### src/rtl/cpu_defs.sv
// Shared definitions for the multi-cycle CPU: opcodes, funct codes, mux
// encodings and the control FSM state codes.
package cpu_defs;

  localparam logic [5:0] OP_RTYPE = 6'b000000;
  localparam logic [5:0] OP_LW    = 6'b100011;
  localparam logic [5:0] OP_SW    = 6'b101011;
  localparam logic [5:0] OP_BEQ   = 6'b000100;
  localparam logic [5:0] OP_ADDI  = 6'b001000;
  localparam logic [5:0] OP_J     = 6'b000010;

  localparam logic [5:0] FN_ADD = 6'b100000;
  localparam logic [5:0] FN_SUB = 6'b100010;
  localparam logic [5:0] FN_AND = 6'b100100;
  localparam logic [5:0] FN_OR  = 6'b100101;

  typedef enum logic [1:0] {
    ALU_ADD = 2'b00,
    ALU_SUB = 2'b01,
    ALU_AND = 2'b10,
    ALU_OR  = 2'b11
  } aluc_t;

  typedef enum logic [1:0] {
    SRCB_B      = 2'b00,
    SRCB_FOUR   = 2'b01,
    SRCB_IMM    = 2'b10,
    SRCB_BRANCH = 2'b11
  } srcb_t;

  typedef enum logic [1:0] {
    PC_ALU    = 2'b00,
    PC_ALUOUT = 2'b01,
    PC_JUMP   = 2'b10,
    PC_RSVD   = 2'b11
  } pcsrc_t;

  typedef enum logic [3:0] {
    S_FETCH  = 4'd0,
    S_DECODE = 4'd1,
    S_MEMADR = 4'd2,
    S_MEMRD  = 4'd3,
    S_MEMWB  = 4'd4,
    S_MEMWR  = 4'd5,
    S_EXEC   = 4'd6,
    S_ALUWB  = 4'd7,
    S_BRANCH = 4'd8,
    S_ADDIEX = 4'd9,
    S_ADDIWB = 4'd10,
    S_JUMP   = 4'd11
  } state_t;

endpackage

### src/rtl/alu_dec.sv
// Funct-to-ALU-op decoder for R-type instructions; flags unsupported functs.
module alu_dec
  import cpu_defs::*;
(
  input  logic [5:0] funct,
  output aluc_t      aluc,
  output logic       legal
);

  // NOTE: every combinational output gets a default before the case so no
  // path leaves it unassigned (which would infer a latch).
  always_comb begin
    aluc  = ALU_ADD;
    legal = 1'b1;
    case (funct)
      FN_ADD:  aluc = ALU_ADD;
      FN_SUB:  aluc = ALU_SUB;
      FN_AND:  aluc = ALU_AND;
      FN_OR:   aluc = ALU_OR;
      default: legal = 1'b0;
    endcase
  end

endmodule

### src/rtl/multicycle_ctrl.sv
// Main control FSM of the multi-cycle CPU: sequences fetch/decode/execute/
// memory/writeback and drives every datapath select and write enable.
module multicycle_ctrl
  import cpu_defs::*;
#(
  parameter bit EN_ADDI = 1'b1,
  parameter bit EN_JUMP = 1'b1
) (
  input  logic       Clk,
  input  logic       Clrn,
  input  logic       En,
  input  logic [5:0] Op,
  input  logic [5:0] Funct,
  input  logic       Z,
  output logic       PcEn,
  output logic       IorD,
  output logic       MemWr,
  output logic       IrWr,
  output logic       RegDst,
  output logic       MemToReg,
  output logic       RegWr,
  output logic       AluSrcA,
  output logic [1:0] AluSrcB,
  output logic [1:0] Aluc,
  output logic [1:0] PcSrc,
  output logic       Err,
  output logic [3:0] State
);

  state_t state, next_state;
  aluc_t  funct_aluc, aluc;
  srcb_t  src_b;
  pcsrc_t pc_src;
  logic   funct_legal;
  logic   pc_en, iord, mem_wr, ir_wr, reg_dst, mem_to_reg, reg_wr, src_a, err;

  alu_dec u_alu_dec (
    .funct (Funct),
    .aluc  (funct_aluc),
    .legal (funct_legal)
  );

  // NOTE: sequential state uses non-blocking assignments so every flop
  // samples pre-edge values regardless of process ordering.
  always_ff @(posedge Clk or negedge Clrn) begin
    if (!Clrn)   state <= S_FETCH;
    else if (En) state <= next_state;
  end

  always_comb begin
    next_state = S_FETCH;
    pc_en      = 1'b0;
    iord       = 1'b0;
    mem_wr     = 1'b0;
    ir_wr      = 1'b0;
    reg_dst    = 1'b0;
    mem_to_reg = 1'b0;
    reg_wr     = 1'b0;
    src_a      = 1'b0;
    src_b      = SRCB_B;
    aluc       = ALU_ADD;
    pc_src     = PC_ALU;
    err        = 1'b0;
    case (state)
      S_FETCH: begin
        ir_wr      = 1'b1;
        src_b      = SRCB_FOUR;
        pc_en      = 1'b1;
        next_state = S_DECODE;
      end
      S_DECODE: begin
        // Branch target is precomputed here so BRANCH only has to compare.
        src_b = SRCB_BRANCH;
        case (Op)
          OP_LW, OP_SW: next_state = S_MEMADR;
          OP_RTYPE:     if (funct_legal) next_state = S_EXEC;   else err = 1'b1;
          OP_BEQ:       next_state = S_BRANCH;
          OP_ADDI:      if (EN_ADDI)     next_state = S_ADDIEX; else err = 1'b1;
          OP_J:         if (EN_JUMP)     next_state = S_JUMP;   else err = 1'b1;
          default:      err = 1'b1;
        endcase
      end
      S_MEMADR: begin
        src_a      = 1'b1;
        src_b      = SRCB_IMM;
        next_state = (Op == OP_SW) ? S_MEMWR : S_MEMRD;
      end
      S_MEMRD: begin
        iord       = 1'b1;
        next_state = S_MEMWB;
      end
      S_MEMWB: begin
        mem_to_reg = 1'b1;
        reg_wr     = 1'b1;
      end
      S_MEMWR: begin
        iord   = 1'b1;
        mem_wr = 1'b1;
      end
      S_EXEC: begin
        src_a      = 1'b1;
        aluc       = funct_aluc;
        next_state = S_ALUWB;
      end
      S_ALUWB: begin
        reg_dst = 1'b1;
        reg_wr  = 1'b1;
      end
      S_ADDIEX: begin
        src_a      = 1'b1;
        src_b      = SRCB_IMM;
        next_state = S_ADDIWB;
      end
      S_ADDIWB: reg_wr = 1'b1;
      S_BRANCH: begin
        src_a  = 1'b1;
        aluc   = ALU_SUB;
        pc_src = PC_ALUOUT;
        pc_en  = Z;
      end
      S_JUMP: begin
        pc_src = PC_JUMP;
        pc_en  = 1'b1;
      end
      default: next_state = S_FETCH;
    endcase
  end

  // Write enables die on stall or reset; selects only die on reset.
  assign PcEn     = Clrn & En & pc_en;
  assign IrWr     = Clrn & En & ir_wr;
  assign MemWr    = Clrn & En & mem_wr;
  assign RegWr    = Clrn & En & reg_wr;
  assign Err      = Clrn & En & err;
  assign IorD     = Clrn & iord;
  assign RegDst   = Clrn & reg_dst;
  assign MemToReg = Clrn & mem_to_reg;
  assign AluSrcA  = Clrn & src_a;
  assign AluSrcB  = Clrn ? src_b  : SRCB_B;
  assign Aluc     = Clrn ? aluc   : ALU_ADD;
  assign PcSrc    = Clrn ? pc_src : PC_ALU;
  assign State    = state;

endmodule
### config.mk
export PLATFORM = asap7
export DESIGN_NAME = multicycle_ctrl
export DESIGN_NICKNAME = d
export VERILOG_FILES = /design/src/rtl/cpu_defs.sv /design/src/rtl/alu_dec.sv /design/src/rtl/multicycle_ctrl.sv
export SDC_FILE = /design/constraint.sdc
export NUM_CORES = 1
export LEC_CHECK = 0
export BUFFER_PORTS_ARGS = -buffer_cell BUFx2_ASAP7_75t_R
export CORE_ASPECT_RATIO = 0.9
export CORE_MARGIN = 1
export CORE_UTILIZATION = 40
export CORNER = WC
export DETAILED_ROUTE_END_ITERATION = 16
export GPL_ROUTABILITY_DRIVEN = 0
export GPL_TIMING_DRIVEN = 0
export PLACE_DENSITY = 0.84
export SYNTH_ARGS = -nofsm -noshare
export SYNTH_HDL_FRONTEND = slang
export SYNTH_HIERARCHICAL = 1
export SYNTH_MINIMUM_KEEP_SIZE = 0
export SYNTH_SLANG_ARGS = --single-unit
### constraint.sdc
# times in ps, capacitances in fF
create_clock -name Clk -period 335 [get_ports Clk]
set_input_delay 33.5 -clock Clk [delete_from_list [all_inputs] [get_ports Clk]]
set_output_delay 33.5 -clock Clk [all_outputs]
set_load 2 [all_outputs]
==> impl_metrics.toml, run 1 <==
[global_routing]
grt_pass1_wl_um = 534
grt.total_usage_pct = 8.223
gr-total-overflow = 0
grt_max_degree = 11
grt_pass1_vias = 1166

[setup_path]
path_class = "reg2out"
path_cells = "INVx2 -> BUFx3 -> AND2x4 -> AND3x1 -> OA211x2 -> BUFx6f"
path_max_fanout = 4
cpMaxStageDelayCell = "DFFASRHQNx1"
worstPathArrival_ps = 360
cp-end-kind = "output port"
slowest_delay_ps = 116
cp_top_family = "flip-flops"
cp.required_ps = 302
worst-path-buf-inv = 3
setup.worst_path.start_class = "register"

[power]
ir_worst_vdd_mv = 3.270
p_leak_nw = 270.2
power_density_mw_per_mm2 = 6966

[route]
drt_iter0_markers = 16
drc = 0
dr.pass1.iters = 2
vias = 1272
drt-wirelength-per-cell_um = 1.806
wirelength_um = 354
viasPerCell = 6.490
ant_nets = 0

[status]
status = "complete, but fails checks"
failed_checks = "setup timing"

[floorplan]
fp.dieArea_um2 = 50.51
rows = 17
io_pins = 35
dieWidth_um = 7.381
start_util_pct = 42.49
core_area_um2 = 24.54
die_h_um = 6.843

[clock_network]
root_buffer = "BUFx2"
clkSlewWorstSetupHoldPaths_ps = 18
cts_buffers = 3
cts_sinks = 4
clockBufferDepth = 2
insertion_delay_ps = 53
cts_tree = "built"
htree_num_levels = 1

[timing]
drv_slew = 0
fin_crit_ps = 393.3
max_freq_ghz = 2.543
relSlewSlack_pct = 75.39
worstMarginPinSlew_ps = 78.76
worst_slack_ps = -58.28
skew_ps = 3.935
hold_viol_final = 0
setup_viol = 18
rsz0062_at_grt = "true"
post-route-period-util_pct = 117.4

[worst_hold_path]
min_path_type = "in2async"

[placed_design]
placed_area_um2 = 14.03
pre_cts_ws_ps = -41.20
portBuffers = 34
dp.cells = 165
hpwl_um = 212.9

[logic_synthesis]
synth_seq_area_share_pct = 14.55
synth_warnings = 33
ys_seq_elements = 4
synth.avg_cell_area_um2 = 0.1109
yosysUniqueCellTypes = 33
yosys.area.top_type = "DFFASRHQNx1"
synth_top_area_share_pct = 14.55
synth_area_leaders = "DFFASRHQNx1, AND3x1, AND4x1, OA211x2, AND5x1"
netlist_area_um2 = 10.43
syn_inst = 94

[final_layout]
stdcell_area_um2 = 18.50
area_delta_synth_final_pct = 77.48
fillers = 111
mostFrequentLayoutCell = "BUFx2"
most-common-layout-cells = "BUFx2, BUFx6f, BUFx3"
largest_reg_flops = 4
drive_gt1_share_pct = 68.52
layout.nets = 180
stdcell_count = 196
num_antenna_cells = 0

[run]
cap_violations = 0
-- report_power, final --
group	switching [mW]	total [mW]	internal, mW
Combinational	0.0424	0.102	0.0592
Sequential	0.00295	0.0151	0.0121
Clock	0.00495	0.0120	0.00701
-- through the flow --
step,utilization [%],hold WS (ps),power [mW],setup TNS [ps]
after global placement,57.16,35.85,0.07184,-155.8
after floorplan,-,5.252,0.05751,0
after detailed placement,57.16,36.25,0.07284,-174.9
final,75.40,3.715,0.1289,-633.2
after CTS,69.28,3.666,0.1112,-477.1
after global routing,75.40,2.231,0.1329,-768.3
-- final timing paths --
| path | start | endpoint | slack [ps] | cells past startpoint |
|---|---|---|---|---|
| worst max-delay path | State[2]$_DFFE_PN0P_ | Aluc[0] | -58 | 6 |
| worst min-delay path | Clrn | State[3]$_DFFE_PN0P_ | 4 | 2 |
| worst max register to register | State[2]$_DFFE_PN0P_ | State[1]$_DFFE_PN0P_ | -28 | 6 |
| worst min register to register | State[3]$_DFFE_PN0P_ | State[3]$_DFFE_PN0P_ | 151 | 3 |
| max in group asynchronous | Clrn | State[0]$_DFFE_PN0P_ | 309 | 2 |
| min in group Clk | En | State[2]$_DFFE_PN0P_ | 40 | 2 |
-- layer usage --
metal | routed length, µm | global-route usage (%) | vias up | share of wire [%]
M5 | 14 | 3.415 | 0 | 4.0
M2 | 115 | 17.42 | 642 | 32
M3 | 172 | 16.44 | 128 | 49
M6 | 0 | 0 | 0 | 0
M7 | 0 | 0 | - | 0
M4 | 52 | 2.744 | 19 | 15
M1 | - | - | 483 | -
-- cell families (layout without fill, tap and decap cells) --
logic type / after synthesis / after routing / synth area share, %
simple gates: 45 / 45 / 45.03
compound gates: 21 / 21 / 23.08
buf+inv: 21 / 86 / 13.85
flops: 4 / 4 / 14.55
xor+xnor: 2 / 2 / 3.077
other cells: 1 / 4 / 0.4196
-- cell type report --
type / count / area (µm²) / share of cell area (%)
clock buffers: 3 / 0.2187 / 1.182
multi-input cells: 68 / 8.136 / 43.97
plain buffers: 6 / 0.8019 / 4.334
tie cells: 4 / 0.1750 / 0.9456
flip-flops and latches: 4 / 1.516 / 8.195
inverters: 12 / 0.6561 / 3.546
repair buffers: 65 / 6.007 / 32.47
well taps: 34 / 0.9914 / 5.359
-- synthesized netlist by cell type --
library cell and number:
AND2x2 3, AND2x4 1, AND3x1 12, AND3x2 1, AND4x1 7, AND4x2 2, AND5x1 5, AND5x2 1
AO21x1 4, AO221x1 1, AO22x2 1, AO33x2 1, AOI21x1 1, BUFx2 6, BUFx3 1, BUFx6f 2
DFFASRHQNx1 4, INVx1 6, INVx2 5, INVx3 1, NAND2x1 3, NAND3x1 1, NOR2x1 4, NOR3x1 1
OA211x2 6, OA21x2 5, OA22x2 2, OR2x2 1, OR3x1 1, OR4x1 2, TIEHIx1 1, XNOR2x2 1
XOR2x2 1
-- worst register-to-register path: stages, from the launching register on --
cell         delay [ps]
DFFASRHQNx1         110
BUFx3                44
AND2x4               31
BUFx6f               25
AND5x2               44
AO221x1              41
OA22x2               34
-- what timing repair did --
item | in CTS | in global routing
pin swaps | 9 | 15
resized for setup | 36 | 20
setup buffers | 21 | 8
hold buffers | 1 | 0
hold endpoints to repair | 4 | 0
gates cloned | 1 | 0
endpoints found under the setup margin | 15 | 17
(Power assumes the default switching activity.)
==> run 2: changes to the inputs <==
--- a/config.mk
+++ b/config.mk
@@ -5,6 +5,7 @@
 export SDC_FILE = /design/constraint.sdc
 export NUM_CORES = 1
 export LEC_CHECK = 0
+export ABC_AREA = 1
 export BUFFER_PORTS_ARGS = -buffer_cell BUFx2_ASAP7_75t_R
 export CORE_ASPECT_RATIO = 0.9
 export CORE_MARGIN = 1
@@ -13,9 +14,7 @@
 export DETAILED_ROUTE_END_ITERATION = 16
 export GPL_ROUTABILITY_DRIVEN = 0
 export GPL_TIMING_DRIVEN = 0
-export PLACE_DENSITY = 0.84
+export PLACE_DENSITY = 0.67
 export SYNTH_ARGS = -nofsm -noshare
 export SYNTH_HDL_FRONTEND = slang
-export SYNTH_HIERARCHICAL = 1
-export SYNTH_MINIMUM_KEEP_SIZE = 0
 export SYNTH_SLANG_ARGS = --single-unit
==> run 2 against run 1 <==
Compared with the run above: the flow still finishes with violations (setup timing); cell area grew 1.8%; register-to-register slack is essentially flat; utilization is 12 points lower; first-iteration DRC count decreased by 81%; critical path type unchanged.
==> impl_metrics.toml, run 2 <==
[setup_path]
reg2reg_setup_slack_ps = -28
worst-path-buf-inv = 2
setup.worst_path.start_class = "register"
worstPathArrival_ps = 360
cp-end-kind = "output port"
cp.required_ps = 302
path_cells = "BUFx12 -> NAND2x2 -> NOR2x2 -> OR3x1 -> AO21x2 -> BUFx6f"
reg2reg_from = "State[0]$_DFFE_PN0P_"
timing.rr.end = "State[1]$_DFFE_PN0P_"
cp_top_family = "simple AND/OR/NAND/NOR gates"
slowest_delay_ps = 92
path_class = "reg2out"
cpMaxStageDelayCell = "DFFASRHQNx1"
worstSetupStartpoint = "State[0]$_DFFE_PN0P_"
path_max_fanout = 7
worst_r2r_path_depth = 10

[global_routing]
grt_max_degree = 11
grt_pass1_wl_um = 475
gr-total-overflow = 0
grt.total_usage_pct = 6.338
grt_pass1_vias = 1196

[logic_synthesis]
synth_seq_area_share_pct = 12.09
syn_inst = 118
async_reset_ff_share_pct = 100.0
yosysUniqueCellTypes = 25
synth.most_common_cell = "NOR2x1"
yosys.area.top_type = "NOR2x1"
synth_warnings = 1
synth_area_leaders = "NOR2x1, DFFASRHQNx1, NAND3x1, AOI21x1, INVx1"
synth.avg_cell_area_um2 = 0.1063
ys_seq_elements = 4
synth_top_area_share_pct = 16.05
synth_ff_type = "DFFASRHQNx1"
netlist_area_um2 = 12.54
synthTopCellsByCount = "NOR2x1, INVx1, NAND2x1"

[final_layout]
largest_reg_flops = 4
most-common-layout-cells = "BUFx2, NOR2x1, BUFx3, INVx1"
mostFrequentLayoutCell = "BUFx2"
num_antenna_cells = 0
drive_gt1_share_pct = 48.04
fillers = 170
layout.nets = 197
area_delta_synth_final_pct = 50.23

[clock_network]
cts_buffers = 3
cts_sinks = 4
clockBufferDepth = 2
clkSlewWorstSetupHoldPaths_ps = 14
root_buffer = "BUFx2"
cts_tree = "built"
htree_num_levels = 1
insertion_delay_ps = 50

[status]
status = "complete, but fails checks"
failed_checks = "setup timing"

[timing]
setup_tns_ps = -607.2
setup_viol = 18
worstMarginPinSlew_ps = 82.16
fin_crit_ps = 393.4
hold_viol_final = 0
rsz0062_at_grt = "true"
drv_slew = 0
relSlewSlack_pct = 74.33
skew_ps = 1.770
max_freq_ghz = 2.542
worst_slack_ps = -58.40
post-route-period-util_pct = 117.4

[power]
p_leak_nw = 253.7
ir_worst_vdd_mv = 3.317
power_density_mw_per_mm2 = 5568

[route]
drt-wirelength-per-cell_um = 1.267
ant_nets = 0
routed-wl-m3_um = 142
wirelength_um = 275
wl_m4_um = 27
dr.pass1.iters = 2
viasPerCell = 5.189
wl_m2_um = 95
vias = 1126
drc = 0
routed.top_layer = "M5"
drt_iter0_markers = 3

[placed_design]
pre_cts_ws_ps = -47.86
portBuffers = 33
hpwl_um = 215.6

[floorplan]
io_pins = 35
dieWidth_um = 7.901
die_h_um = 7.311
start_util_pct = 41.91
core_area_um2 = 29.92
fp.dieArea_um2 = 57.76
rows = 19

[run]
cap_violations = 0

[worst_hold_path]
min_path_type = "in2async"
## run 2: changes by cell type after synthesis, moves of 4 or more
cell and change:
AND3x1 -5, AND4x1 -5, AND5x1 -5, AOI21x1 +7, BUFx2 -6, INVx1 +14, INVx2 -5, NAND2x1 +6
NAND2x2 +6, NAND3x1 +5, NOR2x1 +19, OA211x2 -6, OA21x2 -4, OAI21x1 +4
## run 2: how the worst max path moves through the flow
stage,to,slack [ps],depth (start not counted)
after floorplan,AluSrcA,-3,5
after global placement,Err,-48,7
after detailed placement,Err,-48,7
after CTS,AluSrcA,-53,7
after global routing,AluSrcA,-68,6
final,AluSrcA,-58,6
## run 2: routing by layer
metal / global-route usage (%) / up-vias
M7: 0 / -
M6: 0 / 0
M5: 1.480 / 0
M4: 1.874 / 17
M3: 14.68 / 51
M2: 12.47 / 573
M1: - / 485
## run 2: through the flow
stage / instances / power [mW] / instance area (µm²) / util (%) / hold slack [ps]
after detailed placement: 192 / 0.07633 / 16.20 / 54.14 / 30.28
final: 217 / 0.1049 / 18.84 / 62.96 / 1.995
after floorplan: 121 / 0.06370 / 12.68 / - / 5.252
after global routing: 217 / 0.1095 / 18.84 / 62.96 / 0.6324
after CTS: 214 / 0.1017 / 18.43 / 61.60 / 1.609
after global placement: 192 / 0.07588 / 16.20 / 54.14 / 30.01
## run 2: cell families after synthesis
group	count (synthesis)	synth area share, %
AND/OR/NAND/NOR	65	54.42
other	1	0.3488
AO/OA/AOI/OAI	19	16.74
buffers and inverters	29	16.40
flip-flops	4	12.09
## run 2: what timing repair did
action	CTS	global route
pin swaps	7	7
hold buffers	1	0
setup buffers	18	3
gates resized for setup	27	7
endpoints found under the hold margin	4	0
setup endpoints to repair	17	18
## run 2: area by class of cell
type                    instances  area, µm²  share of cell area (%)
clock buffers                   3     0.2187                   1.161
well taps                      38      1.108                   5.882
multi-input cells              84      9.040                   47.99
inverters                      25      1.473                   7.817
plain buffers                   4     0.6415                   3.406
repair buffers                 55      4.666                   24.77
flip-flops and latches          4      1.516                   8.050
tie cells                       4     0.1750                  0.9288
## run 2: where the power goes
part           leakage, nW  internal [mW]  switching (mW)
Clock                 2.83        0.00700         0.00428
Sequential            9.16         0.0115        0.000988
Combinational          242         0.0377          0.0431
Total                  254         0.0562          0.0484
==> run 3: changes to the inputs <==
--- a/config.mk
+++ b/config.mk
@@ -8,13 +8,13 @@
 export ABC_AREA = 1
 export BUFFER_PORTS_ARGS = -buffer_cell BUFx2_ASAP7_75t_R
 export CORE_ASPECT_RATIO = 0.9
-export CORE_MARGIN = 1
+export CORE_MARGIN = 1.2
 export CORE_UTILIZATION = 40
 export CORNER = WC
 export DETAILED_ROUTE_END_ITERATION = 16
 export GPL_ROUTABILITY_DRIVEN = 0
 export GPL_TIMING_DRIVEN = 0
-export PLACE_DENSITY = 0.67
+export PLACE_DENSITY = 0.65
 export SYNTH_ARGS = -nofsm -noshare
 export SYNTH_HDL_FRONTEND = slang
 export SYNTH_SLANG_ARGS = --single-unit
==> constraint.sdc (replaced) <==
# times in ps, capacitances in fF
create_clock -name Clk -period 390 [get_ports Clk]
set_input_delay 39 -clock Clk [delete_from_list [all_inputs] [get_ports Clk]]
set_output_delay 39 -clock Clk [all_outputs]
set_load 2 [all_outputs]
==> run 3 against run 2 <==
Compared with the run above: the run still ends with setup timing unresolved; critical path depth grew 1; utilization down 1.9 points; cell count is 0.92% lower; clock power is 17% lower; die area grew 11%; combinational power fell by 19%; sequential power is 14% lower; setup slack improved by 50 ps; wire length shrank 3.6%; first-iteration DRC count rose to 3.0 times the previous value; clock skew rose by 0.13 ps; critical path type unchanged; critical endpoint unchanged; largest cell class unchanged.
==> impl_metrics.toml, run 3 (synthesis gave the netlist of run 2 again) <==
[route]
drc = 0
viasPerCell = 5.195
ant_nets = 0
dr.pass1.iters = 2
drt-wirelength-per-cell_um = 1.233
vias = 1117
drt_iter0_markers = 9
wirelength_um = 265

[timing]
hold_viol_final = 0
post-route-period-util_pct = 102.2
setup_viol = 4
relSlewSlack_pct = 74.39
max_freq_ghz = 2.509
holdWs_ps = 6.817
worstMarginPinSlew_ps = 81.94
rsz0062_at_grt = "true"
setup_tns_ps = -14.25
drv_slew = 0
fin_crit_ps = 398.6
worst_slack_ps = -8.575
skew_ps = 1.903

[floorplan]
dieWidth_um = 8.301
fp.dieArea_um2 = 64.01
start_util_pct = 41.91
core_area_um2 = 29.92
die_h_um = 7.711
io_pins = 35
rows = 19

[final_layout]
post-route-util_pct = 61.06
most-common-layout-cells = "BUFx2, NOR2x1, INVx1"
fillers = 166
drive_gt1_share_pct = 46.33
register_area_um2 = 1.516
stdcell_area_um2 = 18.27
layout.nets = 195
mostFrequentLayoutCell = "BUFx2"
num_antenna_cells = 0
area_delta_synth_final_pct = 45.70
multi_input_area_um2 = 8.981
largest_reg_flops = 4

[global_routing]
gr-total-overflow = 0
grt_max_degree = 11
grt_pass1_vias = 1121
grt.total_usage_pct = 5.310
m3_usage_pct = 11.92
use_m2_pct = 10.64
grt_pass1_wl_um = 457
use_m4_pct = 1.235
gr-max-usage-layer = "M3"

[setup_path]
cp.required_ps = 351
worst-path-buf-inv = 3
slowest_delay_ps = 93
worstSetupPathDepth = 7
worst_r2r_path_depth = 9
timing.rr.end = "State[1]$_DFFE_PN0P_"
reg2reg_from = "State[0]$_DFFE_PN0P_"
reg2reg_setup_slack_ps = 47
path_cells = "BUFx6f -> INVx4 -> NAND2x2 -> NOR2x1 -> OR3x1 -> AO21x2 -> BUFx6f"
cp_top_family = "simple AND/OR/NAND/NOR gates"
path_class = "reg2out"
path_max_fanout = 5
cp-end-kind = "output port"
worstPathArrival_ps = 360
setup.worst_path.start_class = "register"
cp_common_cell = "BUFx6f"
cpMaxStageDelayCell = "DFFASRHQNx1"

[power]
clkPwrFrac_pct = 11.0
ir_worst_vdd_mv = 3.003
power_density_mw_per_mm2 = 4683
intPower_uw = 45.64
p_comb_share_pct = 76.3
seqPwrFrac_pct = 12.7
p_switching_uw = 39.67
p_leak_nw = 235.3
swShare_pct = 46.37

[status]
failed_checks = "setup timing"
status = "complete, but fails checks"

[placed_design]
hpwl_um = 228.8
portBuffers = 33
placed_area_um2 = 16.18

[clock_network]
htree_num_levels = 1
cts_sinks = 4
clkSlewWorstSetupHoldPaths_ps = 14
cts_tree = "built"
cts_buffers = 3
root_buffer = "BUFx2"
clockBufferDepth = 2
insertion_delay_ps = 49

[run]
cap_violations = 0

[worst_hold_path]
min_path_type = "in2async"
[run 3: cell types whose count changed in the layout (fill, tap and decap cells not counted)]
cell,change
BUFx2,+7
BUFx3,-6
BUFx6f,-3
INVx1,+1
INVx5,-1
NOR2x1,+1
NOR2x2,-1
[run 3: how the worst max path moves through the flow]
| stage | slack, ps | end | start |
|---|---|---|---|
| after detailed placement | -11 | Err | State[3]$_DFFE_PN0P_ |
| after global routing | -18 | Err | State[0]$_DFFE_PN0P_ |
| after floorplan | 35 | Err | State[2]$_DFFE_PN0P_ |
| final | -9 | AluSrcA | State[3]$_DFFE_PN0P_ |
| after CTS | -5 | AluSrcA | State[0]$_DFFE_PN0P_ |
| after global placement | -10 | Err | State[3]$_DFFE_PN0P_ |
[run 3: timing repair]
| action | in CTS | in global routing |
|---|---|---|
| setup endpoints to repair | 10 | 8 |
| hold endpoints to repair | 4 | 0 |
| pin swaps | 5 | 2 |
| setup buffers | 14 | 5 |
| hold buffers | 1 | 0 |
| resized for setup | 9 | 10 |
[run 3: power by group through the flow]
stage	logic, mW	registers (mW)	clock network [mW]
floorplan	0.0421	0.0126	0
global placement	0.0526	0.0127	0
detailed placement	0.0530	0.0128	0
CTS	0.0619	0.0108	0.00957
global route	0.0688	0.0109	0.0100
finish	0.0653	0.0108	0.00943
[run 3: through the flow]
stage          power (mW)  instances  setup WS, ps
3_5_place_dp      0.06580        192        -10.56
3_3_place_gp      0.06531        192        -9.751
5_1_grt           0.08974        215        -18.22
2_1_floorplan     0.05470        121         34.78
6_report          0.08555        215        -8.575
4_1_cts           0.08225        210        -4.974
[run 3: routing by layer]
metal / vias up / wire length, µm
M1: 481 / -
M2: 568 / 102
M3: 50 / 132
M4: 18 / 17
M5: 0 / 12
M6: 0 / 0
M7: - / 0
[run 3: cell type report]
class / count / share of cell area [%]
Clock buffer: 3 / 1.197
Sequential cell: 4 / 8.300
Multi-Input combinational cell: 84 / 49.16
Tie cell: 4 / 0.9577
Inverter: 25 / 7.741
Timing Repair Buffer: 53 / 23.06
Tap cell: 38 / 6.065
Buffer: 4 / 3.512
